===== src/rtl/tod_regs_pkg.sv =====
// Shared definitions for the ToD CPU-interface register block:
// register offsets, CTRL bit positions, ns-per-second limit and access FSM states.
package tod_regs_pkg;

  localparam logic [7:0] OFF_ID          = 8'h00;
  localparam logic [7:0] OFF_CTRL        = 8'h04;
  localparam logic [7:0] OFF_INCR        = 8'h08;
  localparam logic [7:0] OFF_NS_LOAD     = 8'h0C;
  localparam logic [7:0] OFF_SEC_LOAD_LO = 8'h10;
  localparam logic [7:0] OFF_SEC_LOAD_HI = 8'h14;
  localparam logic [7:0] OFF_NS_SNAP     = 8'h18;
  localparam logic [7:0] OFF_SEC_SNAP_LO = 8'h1C;
  localparam logic [7:0] OFF_SEC_SNAP_HI = 8'h20;
  localparam logic [7:0] OFF_SCRATCH     = 8'h24;

  localparam int CTRL_ENABLE   = 0;
  localparam int CTRL_SNAPSHOT = 1;
  localparam int CTRL_LOAD     = 2;

  localparam logic [29:0] NS_PER_SEC = 30'd1_000_000_000;
  localparam logic [29:0] NS_MAX     = NS_PER_SEC - 30'd1;

  typedef enum logic [1:0] {
    IDLE = 2'd0,
    WAIT = 2'd1,
    DONE = 2'd2
  } acc_state_t;

endpackage


===== src/rtl/tod_cpu_if_regs_if.sv =====
// CPU-interface request/response bundle between the CDC bridge (master)
// and the ToD register block (slave).
interface tod_cpu_if_regs_if;
  logic        read;
  logic        write;
  logic [31:0] write_data;
  logic [31:2] address;
  logic [31:0] read_data;
  logic        access_complete;

  modport master (
    output read, write, write_data, address,
    input  read_data, access_complete
  );

  modport slave (
    input  read, write, write_data, address,
    output read_data, access_complete
  );
endinterface


===== src/rtl/tod_counter.sv =====
// Free-running PTP time-of-day counter (30-bit ns, 48-bit sec) with
// load, atomic snapshot and a one-cycle pps on each seconds rollover.
module tod_counter
  import tod_regs_pkg::*;
(
  input  logic        h_clk,
  input  logic        h_reset_n,
  input  logic        enable,
  input  logic        load,
  input  logic        snapshot,
  input  logic [7:0]  incr,
  input  logic [29:0] ns_load,
  input  logic [47:0] sec_load,
  output logic [29:0] tod_ns,
  output logic [47:0] tod_sec,
  output logic        pps,
  output logic [29:0] snap_ns,
  output logic [47:0] snap_sec
);

  // ns never exceeds 999_999_999, so ns + 255 always fits in 30 bits
  logic [29:0] ns_sum;
  logic [29:0] ns_wrap;
  logic        rollover;

  function automatic logic [29:0] clamp_ns(input logic [29:0] v);
    return (v >= NS_PER_SEC) ? NS_MAX : v;
  endfunction

  assign ns_sum   = tod_ns + {22'd0, incr};
  assign ns_wrap  = ns_sum - NS_PER_SEC;
  assign rollover = (ns_sum >= NS_PER_SEC);

  always_ff @(posedge h_clk or negedge h_reset_n) begin
    if (!h_reset_n) begin
      tod_ns   <= '0;
      tod_sec  <= '0;
      pps      <= 1'b0;
      snap_ns  <= '0;
      snap_sec <= '0;
    end else begin
      pps <= 1'b0;
      if (load) begin
        tod_ns  <= clamp_ns(ns_load);
        tod_sec <= sec_load;
      end else if (enable) begin
        if (rollover) begin
          tod_ns  <= ns_wrap;
          tod_sec <= tod_sec + 48'd1;
          pps     <= 1'b1;
        end else begin
          tod_ns <= ns_sum;
        end
      end
      // snapshot sees the count as it was before this edge
      if (snapshot) begin
        snap_ns  <= tod_ns;
        snap_sec <= tod_sec;
      end
    end
  end

endmodule


===== src/rtl/tod_cpu_if_regs.sv =====
// CPU-interface responder for the ToD block: fixed-latency access FSM,
// control/status register file and the ToD counter instance.
module tod_cpu_if_regs
  import tod_regs_pkg::*;
#(
  parameter logic [31:0] BASE_ADDR      = 32'h0000_0000,
  parameter int unsigned ACCESS_LATENCY = 2,
  parameter logic [7:0]  NS_PER_CLK     = 8'd8,
  parameter logic [31:0] ID_VALUE       = 32'h7D0D_0001
) (
  input  logic               h_clk,
  input  logic               h_reset_n,
  tod_cpu_if_regs_if.slave   h_cpu_if,
  output logic [29:0]        tod_ns,
  output logic [47:0]        tod_sec,
  output logic               pps
);

  localparam logic [3:0] WAIT_LOAD = 4'(ACCESS_LATENCY - 2);

  acc_state_t  state, state_nx;
  logic [3:0]  cnt, cnt_nx;
  logic        rd_q, hit_q;
  logic [7:0]  off_q;

  logic        idle, req, req_rd, req_wr, hit;
  logic [7:0]  off;
  logic        cur_rd, cur_hit;
  logic [7:0]  cur_off;
  logic        wr_en, load_pulse, snap_pulse;
  logic [31:0] rd_mux;

  logic        ctrl_enable;
  logic [7:0]  incr;
  logic [29:0] ns_load;
  logic [31:0] sec_load_lo;
  logic [15:0] sec_load_hi;
  logic [31:0] scratch;
  logic [29:0] snap_ns;
  logic [47:0] snap_sec;

  // a simultaneous read+write is taken as a write
  assign idle   = (state == IDLE);
  assign req    = idle && (h_cpu_if.read || h_cpu_if.write);
  assign req_wr = idle && h_cpu_if.write;
  assign req_rd = idle && h_cpu_if.read && !h_cpu_if.write;
  assign hit    = (h_cpu_if.address[31:8] == BASE_ADDR[31:8]);
  assign off    = {h_cpu_if.address[7:2], 2'b00};

  assign wr_en      = req_wr && hit;
  assign load_pulse = wr_en && (off == OFF_CTRL) && h_cpu_if.write_data[CTRL_LOAD];
  assign snap_pulse = wr_en && (off == OFF_CTRL) && h_cpu_if.write_data[CTRL_SNAPSHOT];

  // with latency 1 the read is decoded straight from the request inputs
  assign cur_rd  = idle ? req_rd : rd_q;
  assign cur_hit = idle ? hit    : hit_q;
  assign cur_off = idle ? off    : off_q;

  always_comb begin
    state_nx = state;
    cnt_nx   = cnt;
    case (state)
      IDLE: begin
        if (req) begin
          if (ACCESS_LATENCY <= 1) begin
            state_nx = DONE;
          end else begin
            state_nx = WAIT;
            cnt_nx   = WAIT_LOAD;
          end
        end
      end
      WAIT: begin
        if (cnt == 4'd0) state_nx = DONE;
        else             cnt_nx   = cnt - 4'd1;
      end
      DONE:    state_nx = IDLE;
      default: state_nx = IDLE;
    endcase
  end

  always_ff @(posedge h_clk or negedge h_reset_n) begin
    if (!h_reset_n) begin
      state <= IDLE;
      cnt   <= '0;
      rd_q  <= 1'b0;
      hit_q <= 1'b0;
      off_q <= '0;
    end else begin
      state <= state_nx;
      cnt   <= cnt_nx;
      if (req) begin
        rd_q  <= req_rd;
        hit_q <= hit;
        off_q <= off;
      end
    end
  end

  always_comb begin
    rd_mux = '0;
    if (cur_hit) begin
      case (cur_off)
        OFF_ID:          rd_mux = ID_VALUE;
        OFF_CTRL:        rd_mux = {31'd0, ctrl_enable};
        OFF_INCR:        rd_mux = {24'd0, incr};
        OFF_NS_LOAD:     rd_mux = {2'd0, ns_load};
        OFF_SEC_LOAD_LO: rd_mux = sec_load_lo;
        OFF_SEC_LOAD_HI: rd_mux = {16'd0, sec_load_hi};
        OFF_NS_SNAP:     rd_mux = {2'd0, snap_ns};
        OFF_SEC_SNAP_LO: rd_mux = snap_sec[31:0];
        OFF_SEC_SNAP_HI: rd_mux = {16'd0, snap_sec[47:32]};
        OFF_SCRATCH:     rd_mux = scratch;
        default:         rd_mux = '0;
      endcase
    end
  end

  // read data is captured on DONE entry and held until the next read completes
  always_ff @(posedge h_clk or negedge h_reset_n) begin
    if (!h_reset_n) begin
      h_cpu_if.read_data       <= '0;
      h_cpu_if.access_complete <= 1'b0;
    end else begin
      h_cpu_if.access_complete <= (state_nx == DONE);
      if ((state_nx == DONE) && (state != DONE) && cur_rd) begin
        h_cpu_if.read_data <= rd_mux;
      end
    end
  end

  always_ff @(posedge h_clk or negedge h_reset_n) begin
    if (!h_reset_n) begin
      ctrl_enable <= 1'b0;
      incr        <= NS_PER_CLK;
      ns_load     <= '0;
      sec_load_lo <= '0;
      sec_load_hi <= '0;
      scratch     <= '0;
    end else if (wr_en) begin
      case (off)
        OFF_CTRL:        ctrl_enable <= h_cpu_if.write_data[CTRL_ENABLE];
        OFF_INCR:        incr        <= h_cpu_if.write_data[7:0];
        OFF_NS_LOAD:     ns_load     <= h_cpu_if.write_data[29:0];
        OFF_SEC_LOAD_LO: sec_load_lo <= h_cpu_if.write_data;
        OFF_SEC_LOAD_HI: sec_load_hi <= h_cpu_if.write_data[15:0];
        OFF_SCRATCH:     scratch     <= h_cpu_if.write_data;
        default:         ;
      endcase
    end
  end

  tod_counter u_tod_counter (
    .h_clk     (h_clk),
    .h_reset_n (h_reset_n),
    .enable    (ctrl_enable),
    .load      (load_pulse),
    .snapshot  (snap_pulse),
    .incr      (incr),
    .ns_load   (ns_load),
    .sec_load  ({sec_load_hi, sec_load_lo}),
    .tod_ns    (tod_ns),
    .tod_sec   (tod_sec),
    .pps       (pps),
    .snap_ns   (snap_ns),
    .snap_sec  (snap_sec)
  );

endmodule


===== src/flat_wrapper.sv =====
// flat-port wrapper written by rule: the top's interface ports become plain ports
module tod_cpu_if_regs_flat import tod_regs_pkg::*;
#(
  parameter logic [31:0] BASE_ADDR      = 32'h0000_0000,
  parameter int unsigned ACCESS_LATENCY = 2,
  parameter logic [7:0]  NS_PER_CLK     = 8'd8,
  parameter logic [31:0] ID_VALUE       = 32'h7D0D_0001
)
  (h_clk, h_reset_n, tod_ns, tod_sec, pps, h_cpu_if_read, h_cpu_if_write, h_cpu_if_write_data, h_cpu_if_address, h_cpu_if_read_data, h_cpu_if_access_complete);
  tod_cpu_if_regs_if h_cpu_if_i ();
  input  logic h_clk;
  input  logic h_reset_n;
  output logic [29:0] tod_ns;
  output logic [47:0] tod_sec;
  output logic pps;
  input wire logic [$bits(h_cpu_if_i.read)-1:0] h_cpu_if_read;
  input wire logic [$bits(h_cpu_if_i.write)-1:0] h_cpu_if_write;
  input wire logic [$bits(h_cpu_if_i.write_data)-1:0] h_cpu_if_write_data;
  input wire logic [$bits(h_cpu_if_i.address)-1:0] h_cpu_if_address;
  output wire logic [$bits(h_cpu_if_i.read_data)-1:0] h_cpu_if_read_data;
  output wire logic [$bits(h_cpu_if_i.access_complete)-1:0] h_cpu_if_access_complete;
  assign h_cpu_if_i.read = h_cpu_if_read;
  assign h_cpu_if_i.write = h_cpu_if_write;
  assign h_cpu_if_i.write_data = h_cpu_if_write_data;
  assign h_cpu_if_i.address = h_cpu_if_address;
  assign h_cpu_if_read_data = h_cpu_if_i.read_data;
  assign h_cpu_if_access_complete = h_cpu_if_i.access_complete;
  tod_cpu_if_regs #(.BASE_ADDR(BASE_ADDR), .ACCESS_LATENCY(ACCESS_LATENCY), .NS_PER_CLK(NS_PER_CLK), .ID_VALUE(ID_VALUE)) u_core (.h_clk(h_clk), .h_reset_n(h_reset_n), .h_cpu_if(h_cpu_if_i), .tod_ns(tod_ns), .tod_sec(tod_sec), .pps(pps));
endmodule

===== config.mk =====
export PLATFORM = ihp-sg13g2
export DESIGN_NAME = tod_cpu_if_regs_flat
export DESIGN_NICKNAME = d
export VERILOG_FILES = /design/src/rtl/tod_regs_pkg.sv /design/src/rtl/tod_cpu_if_regs_if.sv /design/src/rtl/tod_counter.sv /design/src/rtl/tod_cpu_if_regs.sv /design/src/flat_wrapper.sv
export SDC_FILE = /design/constraint.sdc
export NUM_CORES = 1
export LEC_CHECK = 0
export BUFFER_PORTS_ARGS = -buffer_cell sg13g2_buf_2
export CAP_MARGIN = 0
export CORE_ASPECT_RATIO = 1.4
export CORE_MARGIN = 22
export CORE_UTILIZATION = 25
export DETAILED_ROUTE_END_ITERATION = 8
export GPL_ROUTABILITY_DRIVEN = 0
export PLACE_DENSITY_LB_ADDON = 0.3
export SLEW_MARGIN = 20
export SYNTH_ARGS = -nofsm -noshare
export SYNTH_HDL_FRONTEND = slang
export SYNTH_HIERARCHICAL = 1
export SYNTH_SLANG_ARGS = --single-unit

===== constraint.sdc =====
create_clock -name h_clk -period 3.8 [get_ports h_clk]
set_input_delay 0.38 -clock h_clk [delete_from_list [all_inputs] [get_ports h_clk]]
set_output_delay 0.38 -clock h_clk [all_outputs]
set_load 0.1 [all_outputs]

-- Word level (Yosys, flattened, before mapping)
Index checks and enable logic that the tools add are counted.
- bits in registers: 323
- add/sub/neg operators: 4
- order comparisons: 2
- equal/unequal tests: 20
- mux-type cells: 21
- reduce and logical (&&, ||, !) cells: 27
- operators by type and width (operator ; number):
    one-hot mux 32 bit (10 select lines) ; 1
    2-to-1 mux 48 bit ; 3
    2-to-1 mux 30 bit ; 4
    >= comparator 30 bit, second input constant ; 2
    adder 48 x 1 -> 48 bit, second input constant ; 1
    == test 8 x 5 -> 1 bit, second input constant ; 4
    2-to-1 mux 32 bit ; 1
    adder 30 x 8 -> 30 bit ; 1
    subtractor 30 bit, second input constant ; 1
    zero test 24 bit ; 1
    == test 8 x 4 -> 1 bit, second input constant ; 2
    == test 8 x 6 -> 1 bit, second input constant ; 2
    AND reduction 2 bit ; 7
    == test 6 x 2 -> 1 bit, second input constant ; 2
    == test 6 x 3 -> 1 bit, second input constant ; 2
    logical AND 1 bit ; 10
    == test 8 x 3 -> 1 bit, second input constant ; 1
    zero test 8 bit ; 1
    2-to-1 mux 4 bit ; 2
    2-to-1 mux 8 bit ; 1
    one-hot mux 4 bit (2 select lines) ; 1
    == test 6 x 1 -> 1 bit, second input constant ; 1
    == test 6 x 4 -> 1 bit, second input constant ; 1
    != test 2 bit, second input constant ; 3
    other kinds (12) ; 19

-- Depth between registers and ports, before layout
Gate-level depths: netlist (run 1).
- depth in word-level cells: 7
- depth in mapped cells: 16
- depth with buffers taken out: 12

-- By module
Netlist (run 1), hierarchy kept.
- modules (own cells, without submodules) (module ; times used ; cells each ; area each (um^2) ; seq. area each (um^2)):
    tod_counter ; 1 ; 850 ; 15294.6 ; 7691.2
    tod_cpu_if_regs ; 1 ; 698 ; 14752.0 ; 8083.2

-- Worst setup path before layout (run 1)
OpenSTA, ideal clock, no wires.
- path kind: register to register
- from: register u_core.u_tod_counter.tod_sec[0]
- to: register u_core.u_tod_counter.tod_sec[45]
- setup time: 0.130 ns
- arrival: 2.524 ns
- data required time: 3.670 ns
- slack: 1.147 ns
- cell stages (with the launch flop): 17
- path buffers: 5
- period minus slack after synthesis: 2.653 ns
- path through: dfrbpq_1 buf_2 and4_1 buf_1 nand4_1 buf_4 nor3_2 and3_1 and4_1 buf_1 and4_1 nor2b_1 and4_1 buf_2 nand4_1 xor2_1 o21ai_1
- cells in the longest elaborated chain, start to end: 4
- RTL lines (item ; RTL line ; text):
    from (decl) ; tod_counter.sv:15 ; output logic [47:0] tod_sec,
    from (signal assigned) ; tod_counter.sv:45 ; tod_sec <= sec_load;
    from (signal assigned) ; tod_counter.sv:49 ; tod_sec <= tod_sec + 48'd1;
    adder 48 x 1 -> 48 bit ; tod_counter.sv:49 ;
    2-to-1 mux 48 bit ; tod_counter.sv:47 ; if (rollover) begin
    2-to-1 mux 48 bit ; tod_counter.sv:46 ; end else if (enable) begin
    2-to-1 mux 48 bit ; tod_counter.sv:43 ; if (load) begin
Every way passes these cells. The select of a mux whose other input is x is not followed.
A chain may end at the register's enable or synchronous reset.

-- Worst setup path after layout (run 1)
Ends and elaborated chain as after synthesis.

==> metrics.txt, run 1 <==
top cells by area in the synthesized netlist=dfrbpq_1 (52%), mux2_1 (13%), o21ai_1 (3.6%), a22oi_1 (3.4%), nand2_1 (3.1%); outcome=finished, final reports clean; Data required, critical path=3.95 ns; share of cells above drive strength 1=0.1401; Final Slew Violations=0; floorplan row count=108; number of vias per cell after detailed routing=7.182; mean instance size in the synthesized netlist=19.41 µm²; non-filler cells in the finished layout=approximately 1800; horizontal extent of the die=approximately 340 µm; clock sink count=322; Layout Nets=approximately 1900; global-route wire length before repair=119400 µm; Pwr per Cell Area=about 260 nW/µm²; global routing Metal4 resource utilization=0.002555; part of the total power dissipated in the clock network=0.374; initial antenna violation count=0; worst-case setup slack after placement=1.024 ns; worst-path fanout max=7; worst r2r dst=u_core/u_tod_counter/tod_sec[45]; via count of the first global-routing pass=~14000; first-pass iteration count of the detailed router=5; synthesis-to-layout area growth=12.61%; count of yosys warnings during synthesis=5; number of buffers inserted for hold repair after clock tree synthesis=0; Cells after DPL=roughly 1800; Comb pwr share=0.102; wire length per cell=approximately 47 µm; largest net degree at the start of global routing=9; Arrival @ worst endpoint=around 2.9 ns; post-synthesis instance total=1548; global routing's busiest layer=Metal2; GR Util Metal3=0.1101; Switch Pwr=roughly 1.8 mW; final setup TNS=0 ns; internal cell power=7.038 mW; fraction of power consumed by sequential logic=0.524; commonest non-fill, non-tap cell in the layout=dfrbpq_1; number of stages on the worst hold path=2; Pleak=5540 nW; cell type with the largest total area after synthesis=dfrbpq_1; global routing usage summed across all routing layers=0.07137; sequential cell area fraction in the yosys report=0.5250; core area=~120000 µm²; number of clock buffers inserted by TritonCTS=50; share of Yosys cell area claimed by the top area cell type=0.5250; count of final hold-check violations=0; final wirelength=84870 µm; total of cells resized after clock tree synthesis=0; post-CTS setup repair buffer count=0; switching part of the total=0.2035; Clk pin slew, worst setup/hold paths=roughly 0.030 ns; Placed Instance Area=31210 µm²; Bufs on Longest Clock Path=3; critical path launch point type=flop; RSZ-0062 raised after global routing=false; number of distinct library cell variants in the gate-level netlist after synthesis=36; effective utilization at floorplan=0.2514; power after layout=a little under 9 mW; total gr overflow=0; detailed-route via count=~13000; category of the worst setup path capture point=flop; synthesized flop and latch total=322; vertical die dimension=between 400 and 500 µm; Max rail drop VDD=approximately 5.5 mV; number of tap instances=0; Min-Delay Endpoint=u_core/rd_q; ANT nets after route=0; CTS HTree Levels=3; worst min-delay path category=input pin to flop; max capacitance violation total=0; die area=approximately 150000 µm²; Metal2 demand-to-capacity share in global routing=0.1791; reg-to-reg setup timing slack=approximately 1.0 ns; start point of the worst min-delay path=h_cpu_if_write; post-detail-place hpwl=around 69000 µm; Root Buffer Master=buf_16; kind of critical path=flop to flop; total non-filler cell area in the finished layout=approximately 34000 µm²; Least-Margin Pin Slew=between 0.7 and 0.8 ns; source of the worst register-to-register timing path=u_core/u_tod_counter/tod_sec[0]; max-fanout violation count=0; post-route DRC violation count=0; first-iteration detailed-routing DRC count=about 760; worst-case reg-to-reg path depth=11; PortBufs=about 180; final period utilization=0.7314; maximum clock frequency=around 0.36 GHz; final critical delay including setup and external delays=between 2 and 3 ns; synthesized net count=1614; TritonCTS clock tree=done; Slew HR=0.6828; total setup violations reported at the end of the flow=0; diode count=0; clock latency on the worst-skew pair=0.28 ns; commonest non-fill, non-tap cells in the layout=dfrbpq_1 (322), mux2_1 (218), buf_2 (180), buf_1 (161), nand2_1 (128); Clock Skews=around 0.0065 ns; number of top-level pins=178; minimum setup slack in the final design=between 1 and 1.5 ns; cell area after technology mapping=around 30000 µm²
==> how the worst max path moves through the flow <==
stage                                    start                          endpoint  slack (ns)  depth (start not counted)
3_3_place_gp   u_core/u_tod_counter/tod_sec[0]  u_core/u_tod_counter/tod_sec[44]        1.05                         11
6_report       u_core/u_tod_counter/tod_sec[0]  u_core/u_tod_counter/tod_sec[45]        1.02                         11
3_5_place_dp   u_core/u_tod_counter/tod_sec[0]  u_core/u_tod_counter/tod_sec[45]        1.02                         11
2_1_floorplan  u_core/u_tod_counter/tod_sec[0]  u_core/u_tod_counter/tod_sec[45]        1.15                         16
4_1_cts        u_core/u_tod_counter/tod_sec[0]  u_core/u_tod_counter/tod_sec[45]        1.01                         11
5_1_grt        u_core/u_tod_counter/tod_ns[11]   u_core/u_tod_counter/tod_sec[6]        0.83                         13
==> power groups by stage <==
| stage | combinational, mW | clock, mW | sequential, mW |
|---|---|---|---|
| floorplan | 0.501 | 0 | 4.77 |
| global placement | 0.892 | 0 | 4.66 |
| detailed placement | 0.900 | 0 | 4.67 |
| CTS | 0.902 | 3.31 | 4.63 |
| global route | 0.978 | 3.43 | 4.64 |
| finish | 0.906 | 3.31 | 4.63 |
==> synthesized netlist by cell type, drive strengths merged <==
cell	count
dfrbpq	322
mux2	218
buf	134
nand2	132
o21ai	120
a22oi	94
nor2	65
inv	49
xor2	43
nand3	42
nand4	39
a21o	36
xnor2	36
and2	34
a21oi	32
a221oi	28
nor3	27
nor2b	21
and3	19
and4	16
nor4	15
or2	10
nand2b	8
nand3b	5
or4	2
or3	1
==> worst max-delay path, stage by stage (launching register included) <==
cell	delay, ns
dfrbpq_1	0.30
and4_1	0.24
nand4_1	0.38
nor3_2	0.26
and3_1	0.18
and4_1	0.25
and4_1	0.24
nor2b_1	0.16
and4_1	0.28
nand4_1	0.16
xor2_1	0.13
o21ai_1	0.08
==> sequential cells by signal, summed over array words and instances (netlist names) <==
register and flops:
u_core/state 1, u_core/u_tod_counter/snap_sec 48, u_core/sec_load_hi 16, u_core/incr 8
u_core/cnt 4, u_core/ctrl_enable 1, u_core/u_tod_counter/snap_ns 30, u_core/u_tod_counter/tod_sec 48
u_core/hit_q 1, u_core/u_tod_counter/tod_ns 30, u_core/ns_load 30, u_core/rd_q 1
u_core/off_q 6, u_core/u_tod_counter/pps 1, u_core/h_cpu_if.read_data 32, u_core/scratch 32
u_core/h_cpu_if.access_complete 1, u_core/sec_load_lo 32
==> cell type report <==
cell class	instances	area (µm²)
sequential	322	15770
timing repair buffer	341	2801
clock buffer	58	2631
inverter	49	266.7
fill	7952	85690
multi-input combinational	1043	12370
==> metal layers <==
layer | vias up | share of wire | wire, µm
Metal5 | - | 0.0012 | 100
Metal2 | 6349 | 0.52 | 44440
Metal1 | 6308 | - | -
Metal4 | 4 | 0.040 | 3365
Metal3 | 360 | 0.44 | 36970
==> metrics by stage <==
| stage | hold slack, ns | utilization |
|---|---|---|
| floorplan | 0.2613 | - |
| detailed placement | 0.2767 | 0.2611 |
| finish | 0.2538 | 0.2831 |
| global placement | 0.2755 | 0.2611 |
| global route | 0.2014 | 0.2831 |
| CTS | 0.2059 | 0.2831 |
==> kinds of logic after synthesis <==
| group | Yosys count | synth area share |
|---|---|---|
| buffers and inverters | 183 | 0.06359 |
| muxes | 218 | 0.1316 |
| AOI/OAI and AO/OA | 310 | 0.1088 |
| xor gates and xnor gates | 79 | 0.03816 |
| and+or+nand+nor | 436 | 0.1328 |
| DFF | 322 | 0.5250 |
Note: power is estimated with default switching activity, not from simulation.
==> run 2: changes to the inputs <==
--- a/config.mk
+++ b/config.mk
@@ -5,6 +5,7 @@
 export SDC_FILE = /design/constraint.sdc
 export NUM_CORES = 1
 export LEC_CHECK = 0
+export ABC_AREA = 1
 export BUFFER_PORTS_ARGS = -buffer_cell sg13g2_buf_2
 export CAP_MARGIN = 0
 export CORE_ASPECT_RATIO = 1.4
==> constraint.sdc (replaced) <==
create_clock -name h_clk -period 2.8 [get_ports h_clk]
set_input_delay 0.28 -clock h_clk [delete_from_list [all_inputs] [get_ports h_clk]]
set_output_delay 0.28 -clock h_clk [all_outputs]
set_load 0.1 [all_outputs]
==> run 2 against run 1 <==
Against the previous run:
- design area up 8.8%
- register-to-register slack worse by 1.0 ns
- power increased by 45%
- critical endpoint is now u_core/u_tod_counter/tod_sec[3]
==> metrics.txt, run 2 <==
outcome=finished, final reports clean; worst r2r dst=u_core/u_tod_counter/tod_sec[3]; critical path launch point=u_core/u_tod_counter/tod_ns[0]; RSZ-0062 raised after global routing=true; count of yosys warnings during synthesis=5; Max rail drop VDD=~6.4 mV; die area=roughly 160000 µm²; mean instance size in the synthesized netlist=15.13 µm²; number of clock buffers inserted by TritonCTS=50; non-filler cells in the finished layout=roughly 2500; via count of the first global-routing pass=15140; Arrival @ worst endpoint=just under 3 ns; slowest cell delay on critical path=0.19 ns; initial antenna violation count=0; Final Slew Violations=0; Data required, critical path=~3 ns; source of the worst register-to-register timing path=u_core/u_tod_counter/tod_ns[0]; category of the worst setup path capture point=flop; Clock Skews=~0.007 ns; post-synthesis instance total=around 2000; top cells by area in the synthesized netlist=dfrbpq_1 (51%), nand2_1 (11%), o21ai_1 (6.5%), a21oi_1 (4.1%), nor2_1 (4.1%); Layout Nets=2538; effective utilization at floorplan=0.2515; cell area after technology mapping=30650 µm²; post-detail-place hpwl=69460 µm; capture point of the worst path=u_core/u_tod_counter/tod_sec[3]; Pwr per Cell Area=348.2 nW/µm²; dominant cell by count in the synthesized netlist=nand2_1; sequential cell area fraction in the yosys report=0.5148; TritonCTS clock tree=done; share of Yosys cell area claimed by the top area cell type=0.5148; largest registers ranked by flip-flop count=u_core/u_tod_counter/snap_sec x48, u_core/u_tod_counter/tod_sec x48; worst-case reg-to-reg path depth=31; number of vias per cell after detailed routing=slightly above 6; vertical die dimension=458.3 µm; final setup TNS=0 ns; share of cells above drive strength 1=0.1675; synthesized flop and latch total=322; global routing usage summed across all routing layers=0.06935; total setup violations reported at the end of the flow=0; Synth top cells by count=nand2_1 (451), dfrbpq_1 (322), o21ai_1 (219); core area=roughly 120000 µm²; maximum clock frequency=approximately 0.36 GHz; count of final hold-check violations=0; worst-path fanout max=8; Cells after DPL=between 2000 and 2500; first-iteration detailed-routing DRC count=804; top flip-flop cell by instance count after synthesis=dfrbpq_1; PortBufs=between 150 and 200; final period utilization=0.9948; final critical delay including setup and external delays=between 2 and 3 ns; crit-path most repeated cell=nand2_2; power after layout=between 10 and 15 mW; Pleak=~5500 nW; minimum setup slack in the final design=approximately 0.015 ns; ANT nets after route=0; Bufs on Longest Clock Path=3; commonest non-fill, non-tap cells in the layout=nand2_1 (432), dfrbpq_1 (313), buf_1 (265), o21ai_1 (219), buf_2 (200); synthesis-to-layout area growth=20.18%; clock sink count=roughly 320; Final Util=0.3023; number of top-level pins=178; Placed Instance Area=approximately 33000 µm²; detailed-route via count=15370; total non-filler cell area in the finished layout=36830 µm²; worst-case setup slack after placement=-0.01048 ns; reg-to-reg setup timing slack=0.01 ns; global-route wire length before repair=about 120000 µm; post-route DRC violation count=0; critical path launch point type=flop; total gr overflow=0; start point of the worst min-delay path=h_cpu_if_write; final wirelength=84680 µm; largest net degree at the start of global routing=9; kind of critical path=flop to flop; Clk pin slew, worst setup/hold paths=around 0.030 ns; diode count=0; clock latency on the worst-skew pair=between 0.2 and 0.3 ns; CTS HTree Levels=3; max capacitance violation total=0; worst min-delay path category=input pin to flop; wire length per cell=approximately 34 µm; CP max stage cell=dfrbpq_2; Slew HR=0.8152; horizontal extent of the die=339.9 µm; worst hold slack across all endpoints=~0.16 ns; cell type with the largest total area after synthesis=dfrbpq_1; number of distinct library cell variants in the gate-level netlist after synthesis=36; max-fanout violation count=0; Least-Margin Pin Slew=0.4634 ns; number of tap instances=0; commonest non-fill, non-tap cell in the layout=nand2_1; Root Buffer Master=buf_16; synthesized net count=between 2000 and 2500; first-pass iteration count of the detailed router=4; floorplan row count=roughly 110
[run 2: cell count changes in the layout (fill, tap and decap cells not counted), sizes merged, moves of 25 or more]
| cell | before | now |
|---|---|---|
| o21ai | 120 | 219 |
| nand4 | 39 | 14 |
| mux2 | 218 | 18 |
| and2 | 34 | 5 |
| nand3 | 42 | 109 |
| buf | 399 | 555 |
| a22oi | 94 | 25 |
| nand2 | 132 | 482 |
| a21o | 36 | 4 |
| xor2 | 43 | 11 |
| a21oi | 32 | 142 |
| nor2b | 21 | 63 |
| nor2 | 65 | 187 |
| inv | 49 | 188 |
[run 2: how the worst min path moves through the flow]
stage / slack (ns) / depth (start not counted) / endpoint
floorplan: 0.25 / 2 / u_core/cnt[3]
CTS: 0.11 / 2 / u_core/rd_q
finish: 0.16 / 2 / u_core/rd_q
detailed placement: 0.26 / 2 / u_core/cnt[3]
global placement: 0.25 / 2 / u_core/cnt[3]
global route: 0.08 / 2 / u_core/rd_q
[run 2: per-layer routing]
layer   part of all wire  global-route usage  wire length (µm)  up-vias
Metal4             0.040            0.001502              3371        2
Metal2              0.52              0.1745             44430     7219
Metal3              0.44              0.1084             36870      385
Metal1                 -                   -                 -     7768
Metal5           0.00012                   0                10        -
[run 2: kinds of logic (layout without fill, tap and decap cells)]
family,after synthesis,in the layout,synth area share
buffers and inverters,291,743,0.07543
AO/OA/AOI/OAI,402,402,0.1234
multiplexers,18,18,0.01072
AND/OR/NAND/NOR,937,937,0.2491
XOR/XNOR,56,56,0.02653
flip-flops,322,322,0.5148
[run 2: cell type report]
| class | count | area, µm² |
|---|---|---|
| clock buffers | 58 | 2631 |
| inverters | 188 | 1060 |
| repair buffers | 497 | 4616 |
| flip-flops and latches | 322 | 15790 |
| multi-input cells | 1413 | 12730 |
| fillers | 8165 | 85000 |
[run 2: critical path, delay by kind of cell, from the launching register on]
| kind | cells | cell delay, ns |
|---|---|---|
| simple gates | 24 | 1.75 |
| flops | 1 | 0.19 |
| compound gates | 1 | 0.15 |
| buf+inv | 5 | 0.46 |
| xor+xnor | 1 | 0.11 |
[run 2: timing repair]
item	CTS	global route
pin swaps	2	29
hold buffers	0	0
setup endpoints to repair	5	69
gates resized for setup	2	72
setup buffers	2	36
[run 2: power by group]
| part | internal, mW | total (mW) | switching [mW] |
|---|---|---|---|
| clock | 3.01 | 4.48 | 1.47 |
| combinational | 0.350 | 1.71 | 1.36 |
| sequential | 6.54 | 6.63 | 0.0920 |
==> run 3: changes to the inputs <==
--- a/config.mk
+++ b/config.mk
@@ -5,7 +5,6 @@
 export SDC_FILE = /design/constraint.sdc
 export NUM_CORES = 1
 export LEC_CHECK = 0
-export ABC_AREA = 1
 export BUFFER_PORTS_ARGS = -buffer_cell sg13g2_buf_2
 export CAP_MARGIN = 0
 export CORE_ASPECT_RATIO = 1.4
@@ -14,6 +13,7 @@
 export DETAILED_ROUTE_END_ITERATION = 8
 export GPL_ROUTABILITY_DRIVEN = 0
 export PLACE_DENSITY_LB_ADDON = 0.3
+export SETUP_SLACK_MARGIN = 0.2
 export SLEW_MARGIN = 20
 export SYNTH_ARGS = -nofsm -noshare
 export SYNTH_HDL_FRONTEND = slang
==> run 3 against run 2 <==
Against the previous run:
- sequential power shrank 5.1%
- hold slack lost 0.0063 ns
- power shrank 6.2%
- clock power is essentially flat
- final cell count shrank 25%
- non-clock buffer count shrank 103
- fmax grew 12%
- via count shrank 14%
- sequential share of layout area grew 3.1 points
==> metrics.txt, run 3 (synthesis results as in run 1) <==
total gr overflow=0; Data required, critical path=2.95 ns; largest registers ranked by flip-flop count=u_core/u_tod_counter/snap_sec x48, u_core/u_tod_counter/tod_sec x48; Layout Nets=~1900; CTS HTree Levels=3; number of vias per cell after detailed routing=7.101; via count of the first global-routing pass=13520; commonest non-fill, non-tap cell in the layout=dfrbpq_1; synthesis-to-layout area growth=14.32%; RSZ-0062 raised after global routing=true; global routing usage summed across all routing layers=0.07086; Max rail drop VDD=approximately 6.7 mV; TritonCTS clock tree=done; final period utilization=0.8874; post-route DRC violation count=0; largest net degree at the start of global routing=9; critical path's top delay family=simple AND/OR/NAND/NOR gates; core area=roughly 120000 µm²; initial antenna violation count=0; Final Slew Violations=0; ANT nets after route=0; commonest non-fill, non-tap cells in the layout=dfrbpq_1 (317), mux2_1 (217), buf_2 (199), buf_1 (187), nand2_1 (128); worst min-delay path category=input pin to flop; Slew HR=0.7361; wire length per cell=between 40 and 50 µm; Pwr per Cell Area=350.2 nW/µm²; vertical die dimension=approximately 450 µm; die area=153100 µm²; CP max stage cell=nor2b_1; Clk pin slew, worst setup/hold paths=0.03 ns; worst-path cell chain=and2_1 > a21oi_1 > nor2b_1 > a21o_1 > a221oi_1 > buf_1 > buf_1 > buf_1 > buf_1 > buf_1 > buf_1 > buf_1 > buf_1 > buf_1 > a21oi_1 > nand4_1 > and3_1 > o21ai_1 > xor2_1 > o21ai_1; slowest cell delay on critical path=0.25 ns; Arrival @ worst endpoint=about 2.6 ns; PortBufs=roughly 180; clock latency on the worst-skew pair=~0.28 ns; wire length on Metal4=approximately 3300 µm; horizontal extent of the die=337.0 µm; clock sink count=around 320; final wirelength=~85000 µm; max capacitance violation total=0; detailed-route via count=between 10000 and 15000; category of the worst setup path capture point=flop; count of final hold-check violations=0; Pleak=5515 nW; max-fanout violation count=0; kind of critical path=flop to flop; crit-path most repeated cell=buf_1; outcome=finished, final reports clean; number of tap instances=0; Bufs on Longest Clock Path=3; diode count=0; Clock Skews=between 0.007 and 0.008 ns; number of top-level pins=~180; maximum clock frequency=slightly above 0.4 GHz; first-pass iteration count of the detailed router=5; effective utilization at floorplan=0.2514; Root Buffer Master=buf_16; post-detail-place hpwl=around 70000 µm; final setup TNS=0 ns; total setup violations reported at the end of the flow=0; first-iteration detailed-routing DRC count=774; floorplan row count=around 110; wl on Metal2=44080 µm; number of clock buffers inserted by TritonCTS=50; critical path launch point type=flop; share of cells above drive strength 1=0.1565; combined buffer and inverter count along the critical path=9; uppermost layer routed=Metal4; global-route wire length before repair=approximately 120000 µm; final critical delay including setup and external delays=about 2.5 ns; worst-path fanout max=7; power after layout=12.03 mW; Least-Margin Pin Slew=~0.66 ns; Metal3 Routed Length=approximately 38000 µm
==> run 3: changes by cell type in the layout (fill, tap and decap cells not counted), sizes merged, moves of 67 or more <==
cell   change
mux2     +200
nand3     -67
nor2     -122
a22oi     +69
inv      -139
buf      -103
a21oi    -110
nand2    -350
o21ai     -99
==> run 3: path summary, 6_finish.rpt <==
path	slack, ns	cells past startpoint	start	end
worst min-delay path	0.15	2	h_cpu_if_write	u_core/rd_q
worst max-delay path	0.32	20	u_core/u_tod_counter/tod_ns[6]	u_core/u_tod_counter/tod_ns[22]
worst max register to register	0.32	20	u_core/u_tod_counter/tod_ns[6]	u_core/u_tod_counter/tod_ns[22]
max in group asynchronous	1.60	5	h_reset_n	u_core/u_tod_counter/snap_sec[31]
min in group asynchronous	0.50	2	h_reset_n	u_core/u_tod_counter/snap_sec[5]
worst min register to register	0.28	2	u_core/h_cpu_if.read_data[20]	u_core/h_cpu_if.read_data[20]
==> run 3: layout make-up <==
class | count | area (µm²)
clock buffers | 58 | 2631
fillers | 7930 | 85180
inverters | 49 | 266.7
multi-input cells | 1043 | 12380
flip-flops and latches | 322 | 15780
repair buffers | 394 | 3288
==> run 3: where the power goes <==
| part | switching, mW | internal (mW) |
|---|---|---|
| Clock | 1.48 | 3.01 |
| Sequential | 0.0610 | 6.23 |
| Combinational | 0.918 | 0.332 |
==> run 3: timing repair <==
| item | in CTS | in global routing |
|---|---|---|
| endpoints found under the hold margin | 0 | 0 |
| endpoints found under the setup margin | 0 | 51 |
| hold buffers | 0 | 0 |
| setup buffers | 0 | 25 |
| resized for setup | 0 | 13 |
==> run 3: routing by layer <==
metal	GRT usage	up-vias
Metal1	-	6416
Metal2	0.1769	6455
Metal3	0.1106	379
Metal4	0.002225	0
Metal5	0	-
==> run 3: through the flow <==
step                worst slack, ns  cell area (µm²)    util  instances  hold slack, ns
floorplan                    0.2040            30050       -       1548          0.2613
global placement             0.2838            31470  0.2632       1783          0.2763
detailed placement           0.2254            31470  0.2632       1783          0.2765
CTS                          0.2127            34100  0.2852       1841          0.1039
global route                 0.1381            34350  0.2874       1866          0.1172
finish                       0.3151            34350  0.2874       1866          0.1546
